<file path="src/rtl/bit_collector_pkg.sv">
// bit_collector_pkg
//   Definitions shared by the serial bit collector and the downstream
//   population-count stage.
//
//   Contents:
//     ST_FILL / ST_FULL : collector state encodings.
//     pos_w()           : width of a 0..DATA_W fill level or count value.
//
//   Ports: none (package).
package bit_collector_pkg;

  localparam logic [0:0] ST_FILL = 1'b0;  // collecting bits of a partial word
  localparam logic [0:0] ST_FULL = 1'b1;  // holding a complete word

  // Wide enough to hold every value from 0 up to and including data_w.
  function automatic int pos_w(input int data_w);
    return $clog2(data_w + 1);
  endfunction

endpackage

</file>
<file path="src/rtl/bit_collector.sv">
// bit_collector
//   Serial-to-parallel collector feeding the population-count stage. One bit
//   is taken per in_valid/in_ready handshake and packed LSB first into a
//   DATA_W-bit word. A completed word is held on out_data/out_valid until
//   out_ready consumes it.
//
//   Ports:
//     clk        : clock, rising-edge active
//     rst        : asynchronous active-high reset
//     in_bit     : serial data bit
//     in_valid   : in_bit is valid this cycle
//     in_ready   : collector accepts a bit this cycle
//     flush      : synchronous discard of the partial word (ignored when full)
//     out_data   : assembled word, first accepted bit at bit 0
//     out_valid  : out_data holds a complete word
//     out_ready  : consumer takes out_data this cycle
//     fill_level : bits held in the partial word, DATA_W when full
//     out_sum    : number of ones in out_data (BIT_COLLECTOR_POPCNT_EN only)
//
//   Build option:
//     BIT_COLLECTOR_POPCNT_EN : adds out_sum, maintained incrementally as bits
//                               arrive so the count is registered alongside
//                               the word.
module bit_collector
  import bit_collector_pkg::*;
#(
  parameter int DATA_W = 10,
  parameter int POS_W  = pos_w(DATA_W)
) (
  input  logic              clk,
  input  logic              rst,
  input  logic              in_bit,
  input  logic              in_valid,
  output logic              in_ready,
  input  logic              flush,
  output logic [DATA_W-1:0] out_data,
  output logic              out_valid,
  input  logic              out_ready,
`ifdef BIT_COLLECTOR_POPCNT_EN
  output logic [POS_W-1:0]  out_sum,
`endif
  output logic [POS_W-1:0]  fill_level
);

  logic [0:0]        state_q, state_d;
  logic [POS_W-1:0]  fill_q, fill_d;
  logic [DATA_W-1:0] data_q, data_d;
  logic [POS_W-1:0]  sum_q, sum_d;
  logic              in_acc_s;
  logic              out_acc_s;
  logic [POS_W-1:0]  fill_inc_s;

  // A full word frees its slot in the same cycle it is consumed, so the
  // upstream handshake looks straight through to out_ready.
  assign in_ready   = (state_q == ST_FILL) | out_ready;
  assign in_acc_s   = in_valid & in_ready;
  assign out_acc_s  = (state_q == ST_FULL) & out_ready;
  assign fill_inc_s = fill_q + POS_W'(1);

  // Next-state computation for the fill position, word and running count.
  always_comb begin
    state_d = state_q;
    fill_d  = fill_q;
    data_d  = data_q;
    sum_d   = sum_q;
    case (state_q)
      ST_FILL: begin
        if (flush) begin
          fill_d = '0;
          data_d = '0;
          sum_d  = '0;
        end else if (in_acc_s) begin
          for (int i = 0; i < DATA_W; i++) begin
            if (fill_q == POS_W'(i)) begin
              data_d[i] = in_bit;
            end else begin
              data_d[i] = data_q[i];
            end
          end
          fill_d = fill_inc_s;
          sum_d  = sum_q + POS_W'(in_bit);
          if (fill_inc_s == POS_W'(DATA_W)) begin
            state_d = ST_FULL;
          end else begin
            state_d = ST_FILL;
          end
        end else begin
          state_d = ST_FILL;
        end
      end
      ST_FULL: begin
        // A held word is never discarded by flush; flush only suppresses
        // the bit that would start the next word.
        if (out_acc_s) begin
          if (in_acc_s && !flush) begin
            data_d    = '0;
            data_d[0] = in_bit;
            fill_d    = POS_W'(1);
            sum_d     = POS_W'(in_bit);
            // A one-bit word is complete as soon as its bit arrives.
            state_d   = (DATA_W == 1) ? ST_FULL : ST_FILL;
          end else begin
            data_d  = '0;
            fill_d  = '0;
            sum_d   = '0;
            state_d = ST_FILL;
          end
        end else begin
          state_d = ST_FULL;
        end
      end
      default: begin
        state_d = ST_FILL;
        fill_d  = '0;
        data_d  = '0;
        sum_d   = '0;
      end
    endcase
  end

  // State registers with asynchronous reset.
  always_ff @(posedge clk or posedge rst) begin
    if (rst) begin
      state_q <= ST_FILL;
      fill_q  <= '0;
      data_q  <= '0;
      sum_q   <= '0;
    end else begin
      state_q <= state_d;
      fill_q  <= fill_d;
      data_q  <= data_d;
      sum_q   <= sum_d;
    end
  end

  assign out_data   = data_q;
  assign out_valid  = (state_q == ST_FULL);
  assign fill_level = fill_q;

`ifdef BIT_COLLECTOR_POPCNT_EN
  assign out_sum = sum_q;
`else
  // Without the count port the running sum has no consumer; it is kept so
  // the datapath is identical in both builds and is trimmed by synthesis.
  logic unused_sum_s;
  assign unused_sum_s = ^sum_q;
`endif

endmodule

</file>
<file path="config.mk">
export PLATFORM = ihp-sg13g2
export DESIGN_NAME = bit_collector
export DESIGN_NICKNAME = d
export VERILOG_FILES = /design/src/rtl/bit_collector_pkg.sv /design/src/rtl/bit_collector.sv
export SDC_FILE = /design/constraint.sdc
export NUM_CORES = 1
export LEC_CHECK = 0
export BUFFER_PORTS_ARGS = -buffer_cell sg13g2_buf_1
export CORE_AREA = 18 18 81 84
export CTS_CLUSTER_DIAMETER = 100
export DETAILED_ROUTE_END_ITERATION = 10
export DIE_AREA = 0 0 99 102
export GPL_ROUTABILITY_DRIVEN = 1
export SETUP_SLACK_MARGIN = 0.1
export SYNTH_ARGS = -nofsm -noshare
export SYNTH_HDL_FRONTEND = slang
export SYNTH_SLANG_ARGS = --single-unit
export TNS_END_PERCENT = 30
</file>
<file path="constraint.sdc">
create_clock -name clk -period 2.4 [get_ports clk]
set_clock_uncertainty 0.2 [all_clocks]
set_input_delay 0.48 -clock clk [delete_from_list [all_inputs] [get_ports clk]]
set_output_delay 0.48 -clock clk [all_outputs]
set_load 0.005 [all_outputs]
</file>
Yosys cells after proc, flatten, opt, wreduce, memory -nomap -nowiden
Index checks and enable logic that the tools add are counted.

Muxes and demuxes: 25. Equal/unequal tests: 22. Add/sub/neg operators: 1. Bitwise gates (word level): 4. Reduce and logical (&&, ||, !) cells: 14.

Operators by type and width (number): 10-bit 2-to-1 mux (3); 3-bit by 2-bit != test with 1-bit output (second input constant) (10); 3-bit AND reduction (10); 10-bit one-hot mux with 2 select lines (1); 4-bit by 3-bit equality test with 1-bit output (second input constant) (4); 1-bit 2-to-1 mux (16); 4-bit equality test (second input constant) (3); 4-bit 2-to-1 mux (3); 4-bit by 2-bit equality test with 1-bit output (second input constant) (2); 4-bit one-hot mux with 2 select lines (1); 4-bit by 1-bit adder with 4-bit output (second input constant) (1); 4-bit by 1-bit equality test with 1-bit output (second input constant) (1); 4-bit logical NOT (1); 3-bit != test (second input constant) (1); 1-bit bitwise AND (2); 2-bit by 1-bit != test with 1-bit output (second input constant) (1); 1-bit one-hot mux with 2 select lines (1); 2-bit AND reduction (1); 1-bit logical AND (1); 1-bit logical NOT (1); 1-bit NOT (1); 1-bit bitwise OR (1).

Output and inout port bits: 16. Word-level logic and storage cells: 78. Register bits after elaboration: 15.

Depth between registers and ports, before layout
Gate-level depths: netlist (run 1).

Depth in word-level cells: 7. Depth in mapped cells: 5.

Worst setup path before layout (run 1)
OpenSTA, ideal clock, no wires.

Path kind: input-to-reg. From: input in_valid. To: register data_q[5] (netlist: out_data[5]). Path slack: 1.038 ns. Stages on the path: 4. Library setup time: 0.122 ns. Arrival time: 1.040 ns. Cell sequence: buf_2 > nand3_1 > nor3_1 > mux2_1.

Cells in the longest elaborated chain, start to end: 3.

Ends and longest elaborated chain: start, declared (line bit_collector.sv:33) `input logic in_valid,`; 1-bit bitwise AND (line bit_collector.sv:56) `assign in_acc_s = in_valid & in_ready;`; 3-bit != test (no source line); 3-bit AND reduction (no source line); end signal, assigned (line bit_collector.sv:131) `data_q <= data_d;`; end, declared (line bit_collector.sv:47) `logic [DATA_W-1:0] data_q, data_d;`.

Every way passes these cells. A chain may end at the register's enable or synchronous reset.

Worst setup path in the final report (run 1)
From: input out_ready. To: output in_ready.

Cells in the longest elaborated chain, start to end: 1.

Ends and longest elaborated chain: start, declared (line bit_collector.sv:38) `input logic out_ready,`; 1-bit bitwise OR (line bit_collector.sv:55) `assign in_ready = (state_q == ST_FILL) | out_ready;`; end, declared (line bit_collector.sv:34) `output logic in_ready,`.

Every way passes these cells.

==> results of run 1 <==
[cell usage in the layout (no fill, tap or decap), types with 6 or more instances in the layout]
| cell | count |
|---|---|
| mux2_1 | 8 |
| dfrbpq_1 | 15 |
| nand2b_1 | 6 |
| o21ai_1 | 15 |
| and2_1 | 6 |
| nor2b_1 | 6 |
| buf_1 | 29 |
[final cells by class]
cell class / instances / area (sq um)
clock buffers: 5 / 45.4
clock inverters: 1 / 5.44
fillers: 258 / 2270
inverters: 3 / 21.8
multi-input cells: 71 / 726
flip-flops and latches: 15 / 735
repair buffers: 29 / 210
[through the flow]
| stage | setup WS, ns | hold WS, ns | std cells |
|---|---|---|---|
| after floorplan | 1.04 | 0.0746 | 93 |
| after global placement | 0.845 | 0.0855 | 118 |
| after detailed placement | 0.804 | 0.0930 | 118 |
| after CTS | 0.891 | 0.107 | 124 |
| after global routing | 0.845 | 0.117 | 124 |
| final | 0.903 | 0.104 | 124 |
[state kept, by name, indices dropped and copies added (netlist names)]
signal	cells
out_valid	1
fill_level	4
out_data	10
[report_power, final]
group | internal, uW | switching [uW]
Combinational | 21.2 | 25.2
Clock | 42.3 | 51.8
Sequential | 351 | 4.78
[routing by layer]
metal   vias to the layer above  global-route usage  part of all wire
Metal5                        -                   0                 0
Metal4                        0                   0            0.0055
Metal3                        6              0.0639              0.42
Metal2                      309               0.110              0.57
Metal1                      396                   -                 -
[critical path, delay by kind of cell]
family | cells | cell delay [ns]
AND/OR/NAND/NOR | 1 | 0.11
buffers and inverters | 3 | 0.23
[logic make-up (layout without fill, tap and decap cells)]
logic type,Yosys count,count (layout),synth area share
AND/OR/NAND/NOR,40,40,0.237
AO/OA/AOI/OAI,22,22,0.136
flip-flops,15,15,0.484
multiplexers,8,8,0.0956
buffers and inverters,7,38,0.0382
XOR/XNOR,1,1,0.00956
[path summary, 6_finish.rpt]
check | endpoint | slack [ns] | start | cells after the start
max | in_ready | 0.90 | out_ready | 4
min | out_data[4]$_DFFE_PP0P_ | 0.10 | out_data[4]$_DFFE_PP0P_ | 2
max reg2reg | out_data[5]$_DFFE_PP0P_ | 1.13 | out_valid$_DFF_PP0_ | 5
min reg2reg | out_data[4]$_DFFE_PP0P_ | 0.10 | out_data[4]$_DFFE_PP0P_ | 2
max in group asynchronous | out_data[3]$_DFFE_PP0P_ | 1.18 | rst | 4
min in group asynchronous | out_data[6]$_DFFE_PP0P_ | 0.38 | rst | 2
==> summary.txt, run 1 <==
Status
  – Status: finished, final reports clean

GRT
  – GRT overflow: 0
  – Largest net degree at the start of global routing: 9
  – First-pass GRT wire length: 4550 um
  – Vias in the first global route: 745
  – Gr usage total: 0.0424
  – Initial antenna violation count: 0

Worst setup path
  – Crit Path Category: input port to output pin
  – CP max stage cell: nor2b_2
  – CP Launch Type: input port
  – Critical-path cell list: buf_1 -> nor2b_2 -> inv_4 -> buf_1
  – CP Max Fanout: 8
  – CP required: 1.72 ns
  – Arrival @ worst endpoint: 0.82 ns
  – CP max stage delay: 0.11 ns
  – Worst path most repeated cell: buf_1
  – CP Capture Type: output pin

Routing
  – Routed Antenna Nets: 0
  – Drt first pass iters: 4
  – Total Wirelength: 2730 um
  – Metal2 wire length: 1560 um
  – WL Metal4: 15 um
  – DR DRC count: 0
  – Initial DRC count: 95
  – Via/cell ratio: 5.73
  – Vias: 711
  – Routed Metal3 length: 1150 um
  – DR WL/cell: 22.0 um

STA
  – Final Hold Violating Endpoints: 0
  – Final setup TNS: 0 ns
  – Max-fanout violation count: 0
  – Slew Limit Fails: 0
  – Crit share post-route: 0.624
  – Unrepaired setup endpoints after global routing: false
  – Fin crit period: 1.50 ns
  – Endpoints failing setup: 0
  – Fmax: 0.668 GHz
  – Slew Limit Headroom: 0.912
  – Worst-Margin Slew: 0.221 ns

Final layout
  – Antenna cells: 0
  – Design area: 1740 sq um
  – P&R area growth vs syn: 14.8%
  – Post-layout net count: 131
  – Fraction of layout cells with a size suffix above 1: 0.0645
  – Post-Route Utilization: 0.435

Power and ir drop
  – Power density cells: 285 nW/um^2
  – Total power: 496 uW
  – Peak VDD IR: 0.00262 V
  – Pleak: 0.146 uW

Clock network
  – Clock transition at path regs: 0.05 ns
  – Clock sinks: 15
  – TritonCTS Buffers: 5
  – CTS tree: done
  – Hold Buf Count CTS: 0
  – # resized after CTS: 0
  – H-tree depth: 2
  – Setup bufs post-CTS: 0
  – Root buffer selected by CTS: buf_2
  – Clock Path Buffers: 2
  – Skew-Pair Late Insertion Delay: 0.18 ns

Synth
  – Yosys top cell area share: 0.484
  – Top cells by area, synth: dfrbpq_1, mux2_1, o21ai_1
  – Number of distinct library cells after synthesis: 21
  – Post-Synthesis Cells: 93
  – Syn_area_per_cell: 16.3 sq um
  – Netlist Area Pre-Place: 1520 sq um
  – Synth Flop Type: dfrbpq_1
  – Top post-synthesis cells by count: dfrbpq_1, o21ai_1, mux2_1
  – Yosys reg bits: 15
  – Synth warn: 1
  – Post-synth top area cell: dfrbpq_1
  – Syn nets: 99
  – Post-synthesis sequential area ratio: 0.484

Die
  – Die area: 10100 sq um
  – Top Ports: 22
  – Rows: 17
  – Core area: 4010 sq um
  – Die X: 99 um
  – Starting Density: 0.379
  – Die H: 102 um
  – Tap Cells: 0

Place
  – DPL Wire Length: 2250 um
  – Area after DPL: 1690 sq um
  – Placer Congestion: 0.458
  – Port bufs: 21

Hold path
  – Worst Hold Class: register to register

Job
  – Max-cap violations: 0
Note: power is estimated with default switching activity, not from simulation.
==> run 2, diff against run 1 <==
Settings changed: ABC_AREA set to 1, PLACE_DENSITY set to 0.65.
Clock period 2.4 ns to 1.23 ns, I/O delays scaled along.
==> summary.txt, run 2 <==
Status
  – Status: finished, final reports clean (unchanged)

Routing
  – DR WL/cell: 19.2 um (was 22.0 um)
  – Via/cell ratio: 5.32 (was 5.73)
  – Total Wirelength: 2880 um (was 2730 um)
  – Initial DRC count: 51 (was 95)
  – Drt first pass iters: 4 (unchanged)
  – Routed Antenna Nets: 0 (unchanged)
  – DR DRC count: 0 (unchanged)
  – Vias: 798 (was 711)

Final layout
  – Post-Route Utilization: 0.457 (was 0.435)
  – Non-filler cells, final: 150 (was 124)
  – Number of fill cells: 274 (was 258)
  – Fraction of layout cells with a size suffix above 1: 0.180 (was 0.0645)
  – Max FFs per register: 10 (unchanged)
  – P&R area growth vs syn: 16.3% (was 14.8%)
  – Antenna cells: 0 (unchanged)
  – Most frequent cells in the layout: nand2_1, buf_1, nor2_1, inv_1, dfrbpq_1 (was buf_1, o21ai_1, dfrbpq_1, mux2_1)
  – Post-layout net count: 157 (was 131)

Clock network
  – H-tree depth: 2 (unchanged)
  – Clock sinks: 15 (unchanged)
  – Clock Path Buffers: 2 (unchanged)
  – TritonCTS Buffers: 5 (unchanged)
  – CTS tree: done (unchanged)
  – Skew-Pair Late Insertion Delay: 0.19 ns (was 0.18 ns)
  – Root buffer selected by CTS: buf_2 (unchanged)
  – Hold Buf Count CTS: 0 (unchanged)
  – Clock transition at path regs: 0.06 ns (was 0.05 ns)

STA
  – Fmax: 0.942 GHz
  – Endpoints failing setup: 0 (unchanged)
  – Crit share post-route: 0.863
  – Unrepaired setup endpoints after global routing: true (was false)
  – Max-fanout violation count: 0 (unchanged)
  – Worst-Margin Slew: 0.221 ns (about the same)
  – Final Hold Violating Endpoints: 0 (unchanged)
  – Final setup TNS: 0 ns (unchanged)
  – Slew Limit Headroom: 0.912 (about the same)
  – Fin crit period: 1.06 ns
  – Slew Limit Fails: 0 (unchanged)

Synth
  – Synth warn: 1 (unchanged)
  – Top cells by area, synth: dfrbpq_1, nand2_1, nor2_1 (was dfrbpq_1, mux2_1, o21ai_1)
  – Post-synth top area cell: dfrbpq_1 (unchanged)
  – Post-synthesis sequential area ratio: 0.466 (was 0.484)
  – Syn_area_per_cell: 13.7 sq um (was 16.3 sq um)
  – Top post-synthesis cells by count: nand2_1, nor2_1, dfrbpq_1, inv_1, nand3_1 (was dfrbpq_1, o21ai_1, mux2_1)
  – Post-Synthesis Cells: 115 (was 93)
  – Yosys reg bits: 15 (unchanged)
  – Syn nets: 121 (was 99)
  – Number of distinct library cells after synthesis: 15 (was 21)
  – Yosys top cell area share: 0.466 (was 0.484)
  – Netlist Area Pre-Place: 1580 sq um (was 1520 sq um)
  – Most common cell in the netlist: nand2_1
  – Synth Flop Type: dfrbpq_1 (unchanged)

Worst setup path
  – Crit Path Category: register to output pin (was input port to output pin)
  – CP Capture Type: output pin (unchanged)
  – Arrival @ worst endpoint: 0.62 ns (was 0.82 ns)
  – CP required: 0.78 ns (was 1.72 ns)
  – CP Launch Type: register (was input port)
  – CP Max Fanout: 6 (was 8)

Die
  – Starting Density: 0.393 (was 0.379)
  – Top Ports: 22 (unchanged)
  – Die area: 10100 sq um (unchanged)
  – Core area: 4010 sq um (unchanged)
  – Die H: 102 um (unchanged)
  – Rows: 17 (unchanged)
  – Tap Cells: 0 (unchanged)
  – Die X: 99 um (unchanged)

GRT
  – Gr usage total: 0.0451 (was 0.0424)
  – GRT overflow: 0 (unchanged)
  – Largest net degree at the start of global routing: 9 (unchanged)
  – Initial antenna violation count: 0 (unchanged)
  – Vias in the first global route: 824 (was 745)
  – First-pass GRT wire length: 4850 um (was 4550 um)

Power and ir drop
  – Total power: 1050 uW (was 496 uW)
  – Pleak: 0.138 uW (was 0.146 uW)
  – Power density cells: 571 nW/um^2 (was 285 nW/um^2)
  – Peak VDD IR: 0.00337 V (was 0.00262 V)

Job
  – Max-cap violations: 0 (unchanged)

Place
  – DPL Wire Length: 2300 um (was 2250 um)
  – Placer Congestion: 0.475 (was 0.458)
  – Placed Cells: 141 (was 118)
  – Port bufs: 21 (unchanged)

Hold path
  – Worst Hold Class: input port to register (was register to register)
## run 2: cell count changes after synthesis, moves of 3 or more
cell / change
nor2_1: +12
nand2b_1: -5
nand3_1: +6
nand2_2: +9
nand2_1: +22
nand4_1: -3
buf_2: -4
mux2_1: -8
o21ai_1: -8
inv_1: +9
and2_1: -6
nor2b_1: -3
## run 2: path summary, 6_finish.rpt
check | start | to | slack (ns) | cells past startpoint
max in group asynchronous | rst | out_data[6]$_DFFE_PP0P_ | 0.50 | 3
max | out_valid$_DFF_PP0_ | in_ready | 0.17 | 2
min | in_bit | out_data[0]$_DFFE_PP0P_ | 0.07 | 4
min in group asynchronous | rst | out_valid$_DFF_PP0_ | 0.27 | 3
min reg2reg | out_data[8]$_DFFE_PP0P_ | out_data[8]$_DFFE_PP0P_ | 0.09 | 2
max reg2reg | out_valid$_DFF_PP0_ | out_data[3]$_DFFE_PP0P_ | 0.17 | 8
## run 2: power breakdown
part	internal, uW	switching, uW
logic	51.2	77.7
registers	705	16.8
clock network	82.7	113
total	839	207
## run 2: cell families (layout without fill, tap and decap cells)
| family | count (synthesis) | in the layout | share of synthesized area |
|---|---|---|---|
| buf+inv | 14 | 49 | 0.0748 |
| simple gates | 72 | 72 | 0.379 |
| flops | 15 | 15 | 0.466 |
| compound gates | 14 | 14 | 0.0806 |
## run 2: repair_timing
item	in CTS	in global routing
pin swaps	0	1
resized for setup	1	7
setup buffers	0	3
setup endpoints to repair	1	12
## run 2: through the flow
| step | worst slack [ns] | hold WS [ns] | instance area [sq um] |
|---|---|---|---|
| 2_1_floorplan | 0.189 | 0.0726 | 1580 |
| 3_3_place_gp | 0.0671 | 0.0781 | 1740 |
| 3_5_place_dp | 0.0314 | 0.0791 | 1740 |
| 4_1_cts | 0.121 | 0.0727 | 1790 |
| 5_1_grt | 0.0830 | 0.0782 | 1830 |
| 6_report | 0.168 | 0.0748 | 1830 |
## run 2: cell type report
type	count	area, sq um	share of cell area
clock buffer	5	45.4	0.0247
clock inverter	1	5.44	0.00297
inverter	12	70.8	0.0386
multi-input combinational	86	735	0.401
sequential	15	740	0.404
timing repair buffer	31	238	0.130
## run 2: routing by layer
layer | wire (um) | track usage
Metal3 | 1290 | 0.0706
Metal2 | 1510 | 0.114
Metal5 | 0 | 0
Metal4 | 85 | 0
## run 2: critical path: stages, from the launching register on
cell,delay (ns)
dfrbpq_2,0.23
nand2_2,0.10
buf_1,0.10
